--- src/rtl/lap_ctrl_pkg.sv ---
// lap_ctrl_pkg: shared sizes and FSM encoding for the lap memory sequencer
package lap_ctrl_pkg;
    localparam int DEPTH   = 16;
    localparam int ADDR_W  = 4;
    localparam int DIGIT_W = 4;
    localparam int DATA_W  = 6 * DIGIT_W;
    localparam int CNT_W   = ADDR_W + 1;
    localparam logic [2:0] S_IDLE      = 3'd0;
    localparam logic [2:0] S_W_SETUP   = 3'd1;
    localparam logic [2:0] S_W_STROBE  = 3'd2;
    localparam logic [2:0] S_R_SETUP   = 3'd3;
    localparam logic [2:0] S_R_STROBE  = 3'd4;
    localparam logic [2:0] S_R_CAPTURE = 3'd5;
    localparam logic [2:0] S_CLEAR     = 3'd6;
endpackage

--- src/rtl/lap_memory_ctrl_rise_detect.sv ---
// rise_detect: rising-edge detector against the registered previous level
module rise_detect (
    input  logic clk,
    input  logic reset_n,
    input  logic d,
    output logic rise
);
    logic d_q;
    always_ff @(posedge clk or negedge reset_n) begin
        if (!reset_n) d_q <= 1'b0;
        else d_q <= d;
    end
    assign rise = d & ~d_q;
endmodule

--- src/rtl/lap_memory_ctrl.sv ---
// lap_memory_ctrl: captures lap times into the register file and reads them back for display
module lap_memory_ctrl
    import lap_ctrl_pkg::*;
(
    input  logic              clk,
    input  logic              reset_n,
    input  logic [DATA_W-1:0] time_in,
    input  logic              lap_req,
    input  logic              clear_req,
    input  logic              mode_recall,
    input  logic              recall_next,
    input  logic              recall_prev,
    input  logic [DATA_W-1:0] rf_rdata,
    output logic              wclk,
    output logic              rclk,
    output logic [ADDR_W-1:0] address,
    output logic [DATA_W-1:0] rf_wdata,
    output logic [CNT_W-1:0]  lap_count,
    output logic              full,
    output logic              lap_drop,
    output logic [DATA_W-1:0] lap_time,
    output logic [ADDR_W-1:0] lap_index,
    output logic              lap_valid,
    output logic              busy
);
    logic [2:0]        state, state_nxt;
    logic [ADDR_W-1:0] rd_idx, rd_nxt, last;
    logic [CNT_W-1:0]  cnt_nxt;
    logic              lap_pend, clr_pend, recall_rise, idle, lap_any, rd_trig, go_clr, go_wr, go_rd;

    rise_detect u_rise (
        .clk     (clk),
        .reset_n (reset_n),
        .d       (mode_recall),
        .rise    (recall_rise)
    );

    always_comb begin
        idle      = state == S_IDLE;
        lap_any   = lap_req | lap_pend;
        last      = ADDR_W'(lap_count - 1'b1);
        rd_trig   = mode_recall && lap_count != '0 && (recall_rise || (recall_next ^ recall_prev));
        go_clr    = idle && (clear_req || clr_pend);
        go_wr     = idle && !go_clr && lap_any && !full;
        go_rd     = idle && !go_clr && !go_wr && rd_trig;
        rd_nxt    = recall_rise ? '0 :
                    recall_next ? (rd_idx == last ? '0 : rd_idx + 1'b1) :
                                  (rd_idx == '0 ? last : rd_idx - 1'b1);
        state_nxt = go_clr                ? S_CLEAR     :
                    go_wr                 ? S_W_SETUP   :
                    go_rd                 ? S_R_SETUP   :
                    state == S_W_SETUP    ? S_W_STROBE  :
                    state == S_R_SETUP    ? S_R_STROBE  :
                    state == S_R_STROBE   ? S_R_CAPTURE : S_IDLE;
        cnt_nxt   = state == S_CLEAR ? '0 : state == S_W_STROBE ? lap_count + 1'b1 : lap_count;
    end

    // the write slot is always lap_count's low bits, so no separate write pointer is kept
    always_ff @(posedge clk or negedge reset_n) begin
        if (!reset_n) begin
            state     <= S_IDLE;
            busy      <= 1'b0;
            wclk      <= 1'b0;
            rclk      <= 1'b0;
            lap_count <= '0;
            full      <= 1'b0;
            lap_drop  <= 1'b0;
            lap_pend  <= 1'b0;
            clr_pend  <= 1'b0;
            address   <= '0;
            rf_wdata  <= '0;
            rd_idx    <= '0;
            lap_time  <= '0;
            lap_index <= '0;
            lap_valid <= 1'b0;
        end else begin
            state     <= state_nxt;
            busy      <= state_nxt != S_IDLE;
            wclk      <= state == S_W_SETUP;
            rclk      <= state == S_R_SETUP;
            lap_count <= cnt_nxt;
            full      <= cnt_nxt == CNT_W'(DEPTH);
            lap_drop  <= idle ? !go_clr && full && lap_any : lap_req && lap_pend;
            lap_pend  <= go_clr ? 1'b0 : idle ? lap_req && lap_pend && !full : lap_any;
            clr_pend  <= idle ? 1'b0 : clr_pend | clear_req;
            address   <= go_wr ? lap_count[ADDR_W-1:0] : go_rd ? rd_nxt : address;
            rf_wdata  <= go_wr ? time_in : rf_wdata;
            rd_idx    <= state == S_CLEAR ? '0 : go_rd ? rd_nxt : rd_idx;
            lap_time  <= state == S_R_CAPTURE ? rf_rdata : lap_time;
            lap_index <= state == S_R_CAPTURE ? rd_idx : lap_index;
            lap_valid <= (state == S_CLEAR || !mode_recall) ? 1'b0 : state == S_R_CAPTURE ? 1'b1 : lap_valid;
        end
    end
endmodule

--- config.mk ---
export PLATFORM = asap7
export DESIGN_NAME = lap_memory_ctrl
export DESIGN_NICKNAME = d
export VERILOG_FILES = /design/src/rtl/lap_ctrl_pkg.sv /design/src/rtl/lap_memory_ctrl_rise_detect.sv /design/src/rtl/lap_memory_ctrl.sv
export SDC_FILE = /design/constraint.sdc
export NUM_CORES = 1
export LEC_CHECK = 0
export BUFFER_PORTS_ARGS = -buffer_cell BUFx3_ASAP7_75t_R
export CORE_ASPECT_RATIO = 1.2
export CORE_MARGIN = 2
export CORE_UTILIZATION = 58
export CORNER = BC
export CTS_CLUSTER_SIZE = 24
export DETAILED_ROUTE_END_ITERATION = 10
export PLACE_DENSITY = 0.88
export SYNTH_ARGS = -nofsm -noshare
export SYNTH_HDL_FRONTEND = slang
export SYNTH_SLANG_ARGS = --single-unit
--- constraint.sdc ---
# times in ps, capacitances in fF
create_clock -name clk -period 420 [get_ports clk]
set_input_delay 105 -clock clk [delete_from_list [all_inputs] [get_ports clk]]
set_output_delay 105 -clock clk [all_outputs]
set_load 10 [all_outputs]
==> results of run 1 <==
routing by layer:
metal | vias up | routed length [um] | track usage, %
M7 | - | 0 | 0
M6 | 0 | 0 | 0
M5 | 0 | 94 | 3.25
M4 | 90 | 155 | 3.23
M3 | 319 | 648 | 17.3
M2 | 2277 | 401 | 16.0
M1 | 1543 | - | -
state kept, by name (all words and copies together) (netlist names), 3 cells and up:
name,count
address,4
lap_count,5
lap_index,4
lap_time,24
rd_idx,4
rf_wdata,24
state,3
cell usage after synthesis, types with 4 or more instances:
cell type    number
AND2x2           26
AND3x1           33
AND4x1            4
AO21x1           56
AO31x2            7
BUFx2            18
BUFx3             4
DFFASRHQNx1      77
INVx1            79
NAND2x1          13
NOR2x1            4
OA211x2           6
OA21x2           11
OR2x2             6
OR3x1             6
XNOR2x2           7
kinds of logic (layout without fill, tap and decap cells):
family                    after synthesis  after routing  synth area share, %
AOI/OAI and AO/OA                      96             96                 19.0
xor gates and xnor gates               10             10                 2.87
buffers and inverters                 103            218                 9.68
DFF                                    77             77                 52.2
other                                   1             77               0.0782
and+or+nand+nor                       100            100                 16.1
through the flow:
stage / cell area [sq um] / total power, W / util [%] / std cells
2_1_floorplan: 59.2 / 0.00134 / - / 463
3_3_place_gp: 70.3 / 0.00156 / 75.4 / 640
3_5_place_dp: 70.3 / 0.00157 / 75.4 / 640
4_1_cts: 71.8 / 0.00173 / 77.0 / 656
5_1_grt: 71.8 / 0.00177 / 77.0 / 656
6_report: 71.8 / 0.00173 / 77.0 / 656
power by group:
| group | total (W) | switching [W] | internal (W) |
|---|---|---|---|
| registers | 0.000500 | 0.0000738 | 0.000427 |
| logic | 0.00106 | 0.000673 | 0.000389 |
| clock network | 0.000167 | 0.0000937 | 0.0000730 |
| total | 0.00173 | 0.000840 | 0.000888 |
final cells by class:
class / count / area (sq um) / area share [%]
inverter: 79 / 3.46 / 4.81
tap: 78 / 2.27 / 3.17
multi-input combinational: 206 / 21.3 / 29.6
clock inverter: 2 / 0.175 / 0.244
tie: 77 / 3.37 / 4.69
timing repair buffer: 123 / 10.8 / 15.0
sequential: 77 / 29.2 / 40.6
clock buffer: 14 / 1.34 / 1.87
path summary, 6_finish.rpt:
path / startpoint / endpoint / cells past startpoint
min in group asynchronous: reset_n / lap_time[16] / 1
hold / removal: rf_wdata[19] / rf_wdata[19] / 2
max in group asynchronous: reset_n / lap_index[2] / 1
setup reg to reg: state[1] / rf_wdata[23] / 5
setup / recovery: lap_count[0] / lap_count[0] / 2
hold reg to reg: rf_wdata[19] / rf_wdata[19] / 2
worst max-delay path: cells and delay by family (launching register included):
kind,cells,cell delay (ps)
buf+inv,2,65
flops,1,68
==> impl_metrics.tcl, run 1 <==
set metrics [dict create \
    status "finished, final reports clean" \
    cts_root_buffer "BUFx2" \
    cp_data_required_time_ps 315 \
    cts_resized 0 \
    overflow 0 \
    crit_chain "INVx1 > BUFx3" \
    netlist_top_cells_area "DFFASRHQNx1, AO21x1, INVx1" \
    cts_hold_buf 0 \
    area_delta_synth_final_pct 28.5 \
    die_area_sq_um 191 \
    critPathCaptureType "primary output" \
    rsz0062_at_grt "no" \
    finalSetupViolCount 0 \
    ys_ff_latch 77 \
    ys_types 31 \
    slew_headroom_pct 40.7 \
    clk_latency_ps 47 \
    vias_per_cell 6.45 \
    period_share_pct 68.7 \
    grt_pass1_wl_um 2010 \
    critPathMaxFanout 10 \
    dp_hpwl_um 1010 \
    peakVddDrop_mv 7.73 \
    cts_buffer_depth 2 \
    cp-start-kind "flip-flop" \
    dpl_worst_slack_ps 117 \
    fill_cells 507 \
    finalSetupTns_ps 0 \
    critPathSlowestCell "DFFASRHQNx1" \
    final_cell_mix "BUFx3, INVx1, DFFASRHQNx1, TIEHIx1, AO21x1" \
    routed-via-count 4229 \
    port_buffers 121 \
    synthCells 387 \
    fp.dieW_um 13.0 \
    worstSetupPathType "reg2out" \
    slew_viol_final 0 \
    detail-route-antenna-nets 0 \
    cts_inserted_buffers 9 \
    final.setup.worst_slack_ps 132 \
    routabilityCongestion 0.551 \
    drc 0 \
    timing.fmax_mhz 3470 \
    syn_area_sq_um 55.9 \
    cts_setup_buffers 0 \
    crit_arrival_ps 183 \
    finalWirelength_um 1300 \
    yosysTopAreaCell "DFFASRHQNx1" \
    leakage_nw 34.6 \
    io_pins 122 \
    first_pass_iters 3 \
    async_flop_share_pct 100 \
    cts_sinks 77 \
    yosys.area.top_type_share_pct 52.2 \
    max-cap-violations 0 \
    syn_area_per_cell_sq_um 0.144 \
    num_antenna_cells 0 \
    hp-class "reg2reg" \
    final_common_cell "BUFx3" \
    worst_pin_slew_ps 190 \
    htree_levels 3 \
    initial_utilization_pct 59.9 \
    wl_per_cell_um 1.98 \
    clkSlewWorstSetupHoldPaths_ps 28 \
    r2r_setup_slack_ps 154 \
    p_per_area_nw_per_um2 24100 \
    hold_slack_ps 48.6 \
    cts_tree "built" \
    ys_seq_area_share_pct 52.2 \
    final_nets 628 \
    grt_pass1_vias 3948 \
    fin_skew_ps 4.30 \
    finalHoldViolations 0 \
    die_y_um 14.8 \
    grt_usage_pct 8.14 \
    fp-row-count 39 \
    grt_max_degree 78 \
    synth_top_flop_cell "DFFASRHQNx1" \
    drt_first_iter_violations 172 \
    core_sq_um 93.3 \
    fin_crit_ps 288 \
    yosysWarnings 1 \
    drive_gt1_share_pct 36.2 \
    slowest_delay_ps 68 \
]
(Power assumes the default switching activity.)
==> inputs of run 2 (changes only) <==
--- a/config.mk
+++ b/config.mk
@@ -8,11 +8,11 @@
 export BUFFER_PORTS_ARGS = -buffer_cell BUFx3_ASAP7_75t_R
 export CORE_ASPECT_RATIO = 1.2
 export CORE_MARGIN = 2
-export CORE_UTILIZATION = 58
+export CORE_UTILIZATION = 53
 export CORNER = BC
 export CTS_CLUSTER_SIZE = 24
 export DETAILED_ROUTE_END_ITERATION = 10
-export PLACE_DENSITY = 0.88
+export PLACE_DENSITY = 0.81
 export SYNTH_ARGS = -nofsm -noshare
 export SYNTH_HDL_FRONTEND = slang
 export SYNTH_SLANG_ARGS = --single-unit
==> constraint.sdc (replaced) <==
# times in ps, capacitances in fF
create_clock -name clk -period 290 [get_ports clk]
set_input_delay 72.5 -clock clk [delete_from_list [all_inputs] [get_ports clk]]
set_output_delay 72.5 -clock clk [all_outputs]
set_load 10 [all_outputs]
==> run 2 against run 1 <==
Worst hold slack worse by 23 ps. Global-route usage fell by 0.49 points. Die area increased by 6.7%. Utilization decreased by 6.3 points. Count of clock-buffer cells in the layout shrank 1. Register-to-register slack got worse by 90 ps. Combinational power is 46% higher. Final area grew 1.2%. Sequential power grew 43%. Flip-flop and latch count did not move. Sequential share of layout area decreased by 0.47 points. Critical path depth did not move.
==> impl_metrics.tcl, run 2 (same netlist as run 1, synthesis figures left out) <==
set metrics [dict create \
    status "finished, final reports clean" \
    grt_max_degree 78 \
    overflow 0 \
    finalHoldViolations 0 \
    cts_inserted_buffers 9 \
    final_nets 633 \
    cts_buffer_depth 2 \
    min_from "mode_recall" \
    fin_crit_ps 249 \
    htree_levels 3 \
    finalSetupViolCount 0 \
    finalWirelength_um 1290 \
    period_share_pct 85.8 \
    max-cap-violations 0 \
    r2r_setup_slack_ps 63 \
    finalNonFillerCells 664 \
    grt_usage_pct 7.65 \
    die_y_um 15.3 \
    wl_per_cell_um 1.95 \
    slew_headroom_pct 39.6 \
    worst_pin_slew_ps 193 \
    cts_tree "built" \
    final_common_cell "BUFx3" \
    crit_arrival_ps 176 \
    cp_data_required_time_ps 218 \
    drt_first_iter_violations 164 \
    drive_gt1_share_pct 36.6 \
    grt_pass1_vias 3950 \
    top_regs "lap_time (24), rf_wdata (24), lap_count (5)" \
    hp-class "in2reg" \
    cp-start-kind "flip-flop" \
    cts_resized 0 \
    finalSetupTns_ps 0 \
    peakVddDrop_mv 14.9 \
    clkSlewWorstSetupHoldPaths_ps 18 \
    area_delta_synth_final_pct 30.0 \
    core_sq_um 103 \
    slew_viol_final 0 \
    dpl_worst_slack_ps 49.7 \
    cts_root_buffer "BUFx4" \
    final.setup.worst_slack_ps 41.2 \
    num_antenna_cells 0 \
    cts_setup_buffers 0 \
    postLayoutCoreUtil_pct 70.7 \
    finalPower_w 0.00255 \
    rsz0062_at_grt "no" \
    clk_latency_ps 47 \
    fin_skew_ps 2.72 \
    routabilityCongestion 0.556 \
    min_delay_worst_endpoint "u_rise.d_q" \
    p_per_area_nw_per_um2 35100 \
    detail-route-antenna-nets 0 \
    critPathMaxFanout 10 \
    r2r-end "rf_wdata[0]" \
    cts_hold_buf 0 \
    fp-row-count 41 \
    routed-via-count 4184 \
    io_pins 122 \
    dp_cells 649 \
    fp.dieW_um 13.4 \
    worstSetupPathType "reg2out" \
    port_buffers 121 \
    final_cell_mix "BUFx3, INVx1, DFFASRHQNx1, TIEHIx1, AO21x1" \
    first_pass_iters 4 \
    die_area_sq_um 204 \
    r2r_cells 5 \
    critPathCaptureType "primary output" \
    timing.fmax_mhz 4020 \
    vias_per_cell 6.30 \
    cts_sinks 77 \
    dp_hpwl_um 1010 \
    hold_depth 1 \
    grt_pass1_wl_um 2020 \
    initial_utilization_pct 54.4 \
    r2r_start "state[1]" \
    drc 0 \
    leakage_nw 35.4 \
]
## run 2: cell count changes in the layout (fill, tap and decap cells not counted), sizes merged
cell  before  now
BUF      137  141
## run 2: area by class of cell
cell class	instances	area (sq um)
well taps	82	2.39
clock buffers	13	1.63
multi-input cells	206	21.3
clock inverters	2	0.175
tie cells	77	3.37
flip-flops and latches	77	29.2
repair buffers	128	11.2
fillers	570	30.2
inverters	79	3.46
## run 2: power by group
part | total [W] | switching (W) | internal [W]
Clock | 0.000282 | 0.000138 | 0.000144
Sequential | 0.000716 | 0.0000967 | 0.000620
Combinational | 0.00155 | 0.000983 | 0.000569
Total | 0.00255 | 0.00122 | 0.00133
## run 2: critical path, stage by stage, from the launching register on
cell and delay (ps):
DFFASRHQNx1 65, INVx1 34, BUFx3 28
## run 2: layer usage
layer	vias to the layer above	global-route usage (%)	share of wire, %	wire, um
M1	1552	-	-	-
M2	2242	15.1	32	419
M3	291	15.3	48	626
M4	97	2.89	10	130
M5	2	4.38	9.0	117
M6	0	0	0	0
M7	-	0	0	0
## run 2: per-stage QoR
step,instance area (sq um),hold slack [ps]
4_1_cts,72.7,24.8
5_1_grt,72.7,23.0
2_1_floorplan,59.2,50.0
3_5_place_dp,70.9,47.9
6_report,72.7,25.4
3_3_place_gp,70.9,47.9
## run 2: worst max path at each step
stage                 start            to  slack, ps  cells past startpoint
2_1_floorplan   recall_next    address[2]         51                      7
3_3_place_gp    recall_next    address[2]         53                      6
3_5_place_dp    recall_next    address[2]         50                      6
4_1_cts        lap_count[0]  lap_count[0]         41                      2
5_1_grt        lap_count[0]  lap_count[0]         34                      2
6_report       lap_count[0]  lap_count[0]         41                      2
==> inputs of run 3 (changes only) <==
--- a/config.mk
+++ b/config.mk
@@ -5,14 +5,16 @@
 export SDC_FILE = /design/constraint.sdc
 export NUM_CORES = 1
 export LEC_CHECK = 0
-export BUFFER_PORTS_ARGS = -buffer_cell BUFx3_ASAP7_75t_R
+export ABC_AREA = 1
+export BUFFER_PORTS_ARGS = -buffer_cell BUFx2_ASAP7_75t_R
 export CORE_ASPECT_RATIO = 1.2
 export CORE_MARGIN = 2
-export CORE_UTILIZATION = 53
+export CORE_UTILIZATION = 54
 export CORNER = BC
 export CTS_CLUSTER_SIZE = 24
 export DETAILED_ROUTE_END_ITERATION = 10
-export PLACE_DENSITY = 0.81
+export PLACE_DENSITY = 0.82
+export SLEW_MARGIN = 25
 export SYNTH_ARGS = -nofsm -noshare
 export SYNTH_HDL_FRONTEND = slang
 export SYNTH_SLANG_ARGS = --single-unit
==> run 3 against run 2 <==
Sequential share of layout area is 0.10 points lower. Largest cell class unchanged. Clock skew is 0.28 ps lower. Power fell by 2.7%. Final area is 0.26% higher. Via count up 3.3%. Synthesized area grew 3.6%.
==> impl_metrics.tcl, run 3 <==
set metrics [dict create \
    yosys.area.top_type_share_pct 50.4 \
    die_area_sq_um 206 \
    grt_pass1_wl_um 2100 \
    finalHoldViolations 0 \
    synth.most_common_cell "INVx1" \
    finalWirelength_um 1340 \
    netlist_top_cells_area "DFFASRHQNx1, AO21x1, NOR2x1" \
    crit_chain "INVx1 > BUFx2" \
    cp_data_required_time_ps 218 \
    r2r_start "state[2]" \
    io_pins 122 \
    crit_arrival_ps 183 \
    cts_hold_buf 0 \
    critPathSlowestCell "DFFASRHQNx1" \
    die_y_um 15.3 \
    cp-start-kind "flip-flop" \
    finalSetupViolCount 0 \
    fill_cells 552 \
    ys_ff_latch 77 \
    cts_root_buffer "BUFx4" \
    final_nets 669 \
    hp-class "in2reg" \
    initial_utilization_pct 55.7 \
    core_sq_um 104 \
    peakVddDrop_mv 14.3 \
    dp_hpwl_um 1080 \
    yosysWarnings 1 \
    drt_first_iter_violations 122 \
    drive_gt1_share_pct 28.5 \
    multiInputGateArea_sq_um 22.8 \
    cts_tree "built" \
    startpoint "lap_count[0]" \
    rsz0062_at_grt "no" \
    port_buffers 121 \
    finalSetupTns_ps 0 \
    period_share_pct 88.3 \
    critPathMaxFanout 8 \
    fp.dieW_um 13.5 \
    grt_usage_pct 7.90 \
    min_from "mode_recall" \
    cts_buffer_depth 2 \
    top_regs "lap_time (24), rf_wdata (24), lap_count (5)" \
    worst_pin_slew_ps 146 \
    num_antenna_cells 0 \
    clkSlewWorstSetupHoldPaths_ps 17 \
    htree_levels 3 \
    max-cap-violations 0 \
    worstSetupPathType "reg2out" \
    critPathCaptureType "primary output" \
    syn_area_per_cell_sq_um 0.138 \
    detail-route-antenna-nets 0 \
    ys_types 33 \
    first_pass_iters 4 \
    final_cell_mix "BUFx2, INVx1, DFFASRHQNx1, TIEHIx1, AO21x1" \
    status "finished, final reports clean" \
    p_per_area_nw_per_um2 34000 \
    slowest_delay_ps 72 \
    cts_setup_buffers 0 \
    fin_skew_ps 2.44 \
    fin_crit_ps 256 \
    hold_slack_ps 26.4 \
    synthCells 420 \
    fp-row-count 41 \
    ys_seq_area_share_pct 50.4 \
    yosys-top-cells-count "INVx1, DFFASRHQNx1, AO21x1" \
    async_flop_share_pct 100 \
    syn_area_sq_um 57.9 \
    grt_max_degree 49 \
    routabilityCongestion 0.570 \
    wl_per_cell_um 1.92 \
    yosysTopAreaCell "DFFASRHQNx1" \
    synth_top_flop_cell "DFFASRHQNx1" \
    cts_inserted_buffers 9 \
    final_common_cell "BUFx2" \
    vias_per_cell 6.18 \
    cp_top_family "flip-flops" \
    timing.fmax_mhz 3910 \
    crit_buf_inv 2 \
    grt_pass1_vias 4059 \
    slew_headroom_pct 54.5 \
    drc 0 \
    leakage_nw 33.0 \
    routed-via-count 4320 \
    slew_viol_final 0 \
    cts_resized 0 \
    area_delta_synth_final_pct 25.8 \
    final-seq-area_sq_um 29.2 \
    cts_sinks 77 \
    clk_latency_ps 46 \
    overflow 0 \
]
## run 3: changes by cell type after synthesis, sizes merged, moves of 4 or more
cell	change
INV	+13
NOR2	+45
XNOR2	-5
AOI21	+12
AO31	-7
OAI21	+14
BUF	-4
NAND2	+15
OR3	-5
NOR3	+4
AND2	-24
OA211	-5
## run 3: final cells by class
| type | count | share of cell area, % |
|---|---|---|
| clock buffers | 13 | 2.02 |
| clock inverters | 1 | 0.100 |
| inverters | 92 | 5.68 |
| multi-input cells | 230 | 31.3 |
| flip-flops and latches | 77 | 40.1 |
| well taps | 82 | 3.28 |
| tie cells | 77 | 4.62 |
| repair buffers | 127 | 12.9 |
## run 3: routing by layer
metal	vias up	wire [um]	track usage, %
M5	0	94	3.87
M6	0	0	0
M2	2322	466	17.1
M4	76	150	2.52
M3	314	627	15.4
M1	1608	-	-
M7	-	0	0
## run 3: through the flow
step | total power [W] | util [%] | cell area (sq um) | worst slack [ps] | instances
finish | 0.00248 | 70.0 | 72.9 | 34.1 | 699
global route | 0.00256 | 70.0 | 72.9 | 26.5 | 699
CTS | 0.00249 | 70.0 | 72.9 | 32.8 | 699
detailed placement | 0.00224 | 68.6 | 71.3 | 56.2 | 685
global placement | 0.00222 | 68.6 | 71.3 | 57.9 | 685
floorplan | 0.00198 | - | 61.2 | 75.6 | 496
## run 3: final timing paths
kind / end / cells past startpoint / slack, ps
min: u_rise.d_q / 1 / 26
max reg2reg: full / 7 / 67
min in group asynchronous: lap_time[1] / 1 / 37
min reg2reg: lap_time[19] / 2 / 48
max in group asynchronous: lap_time[6] / 2 / 175
max: lap_count[0] / 2 / 34
## run 3: cells by family after synthesis
| kind of cell | count (synthesis) | share of synthesized area [%] |
|---|---|---|
| XOR/XNOR | 4 | 1.11 |
| other | 1 | 0.0755 |
| buffers and inverters | 112 | 10.1 |
| AO/OA/AOI/OAI | 96 | 16.5 |
| AND/OR/NAND/NOR | 130 | 21.8 |
| flip-flops | 77 | 50.4 |
## run 3: where the power goes
group          switching (W)  internal (W)
sequential          0.000125      0.000608
combinational        0.00102      0.000471
clock               0.000128      0.000123
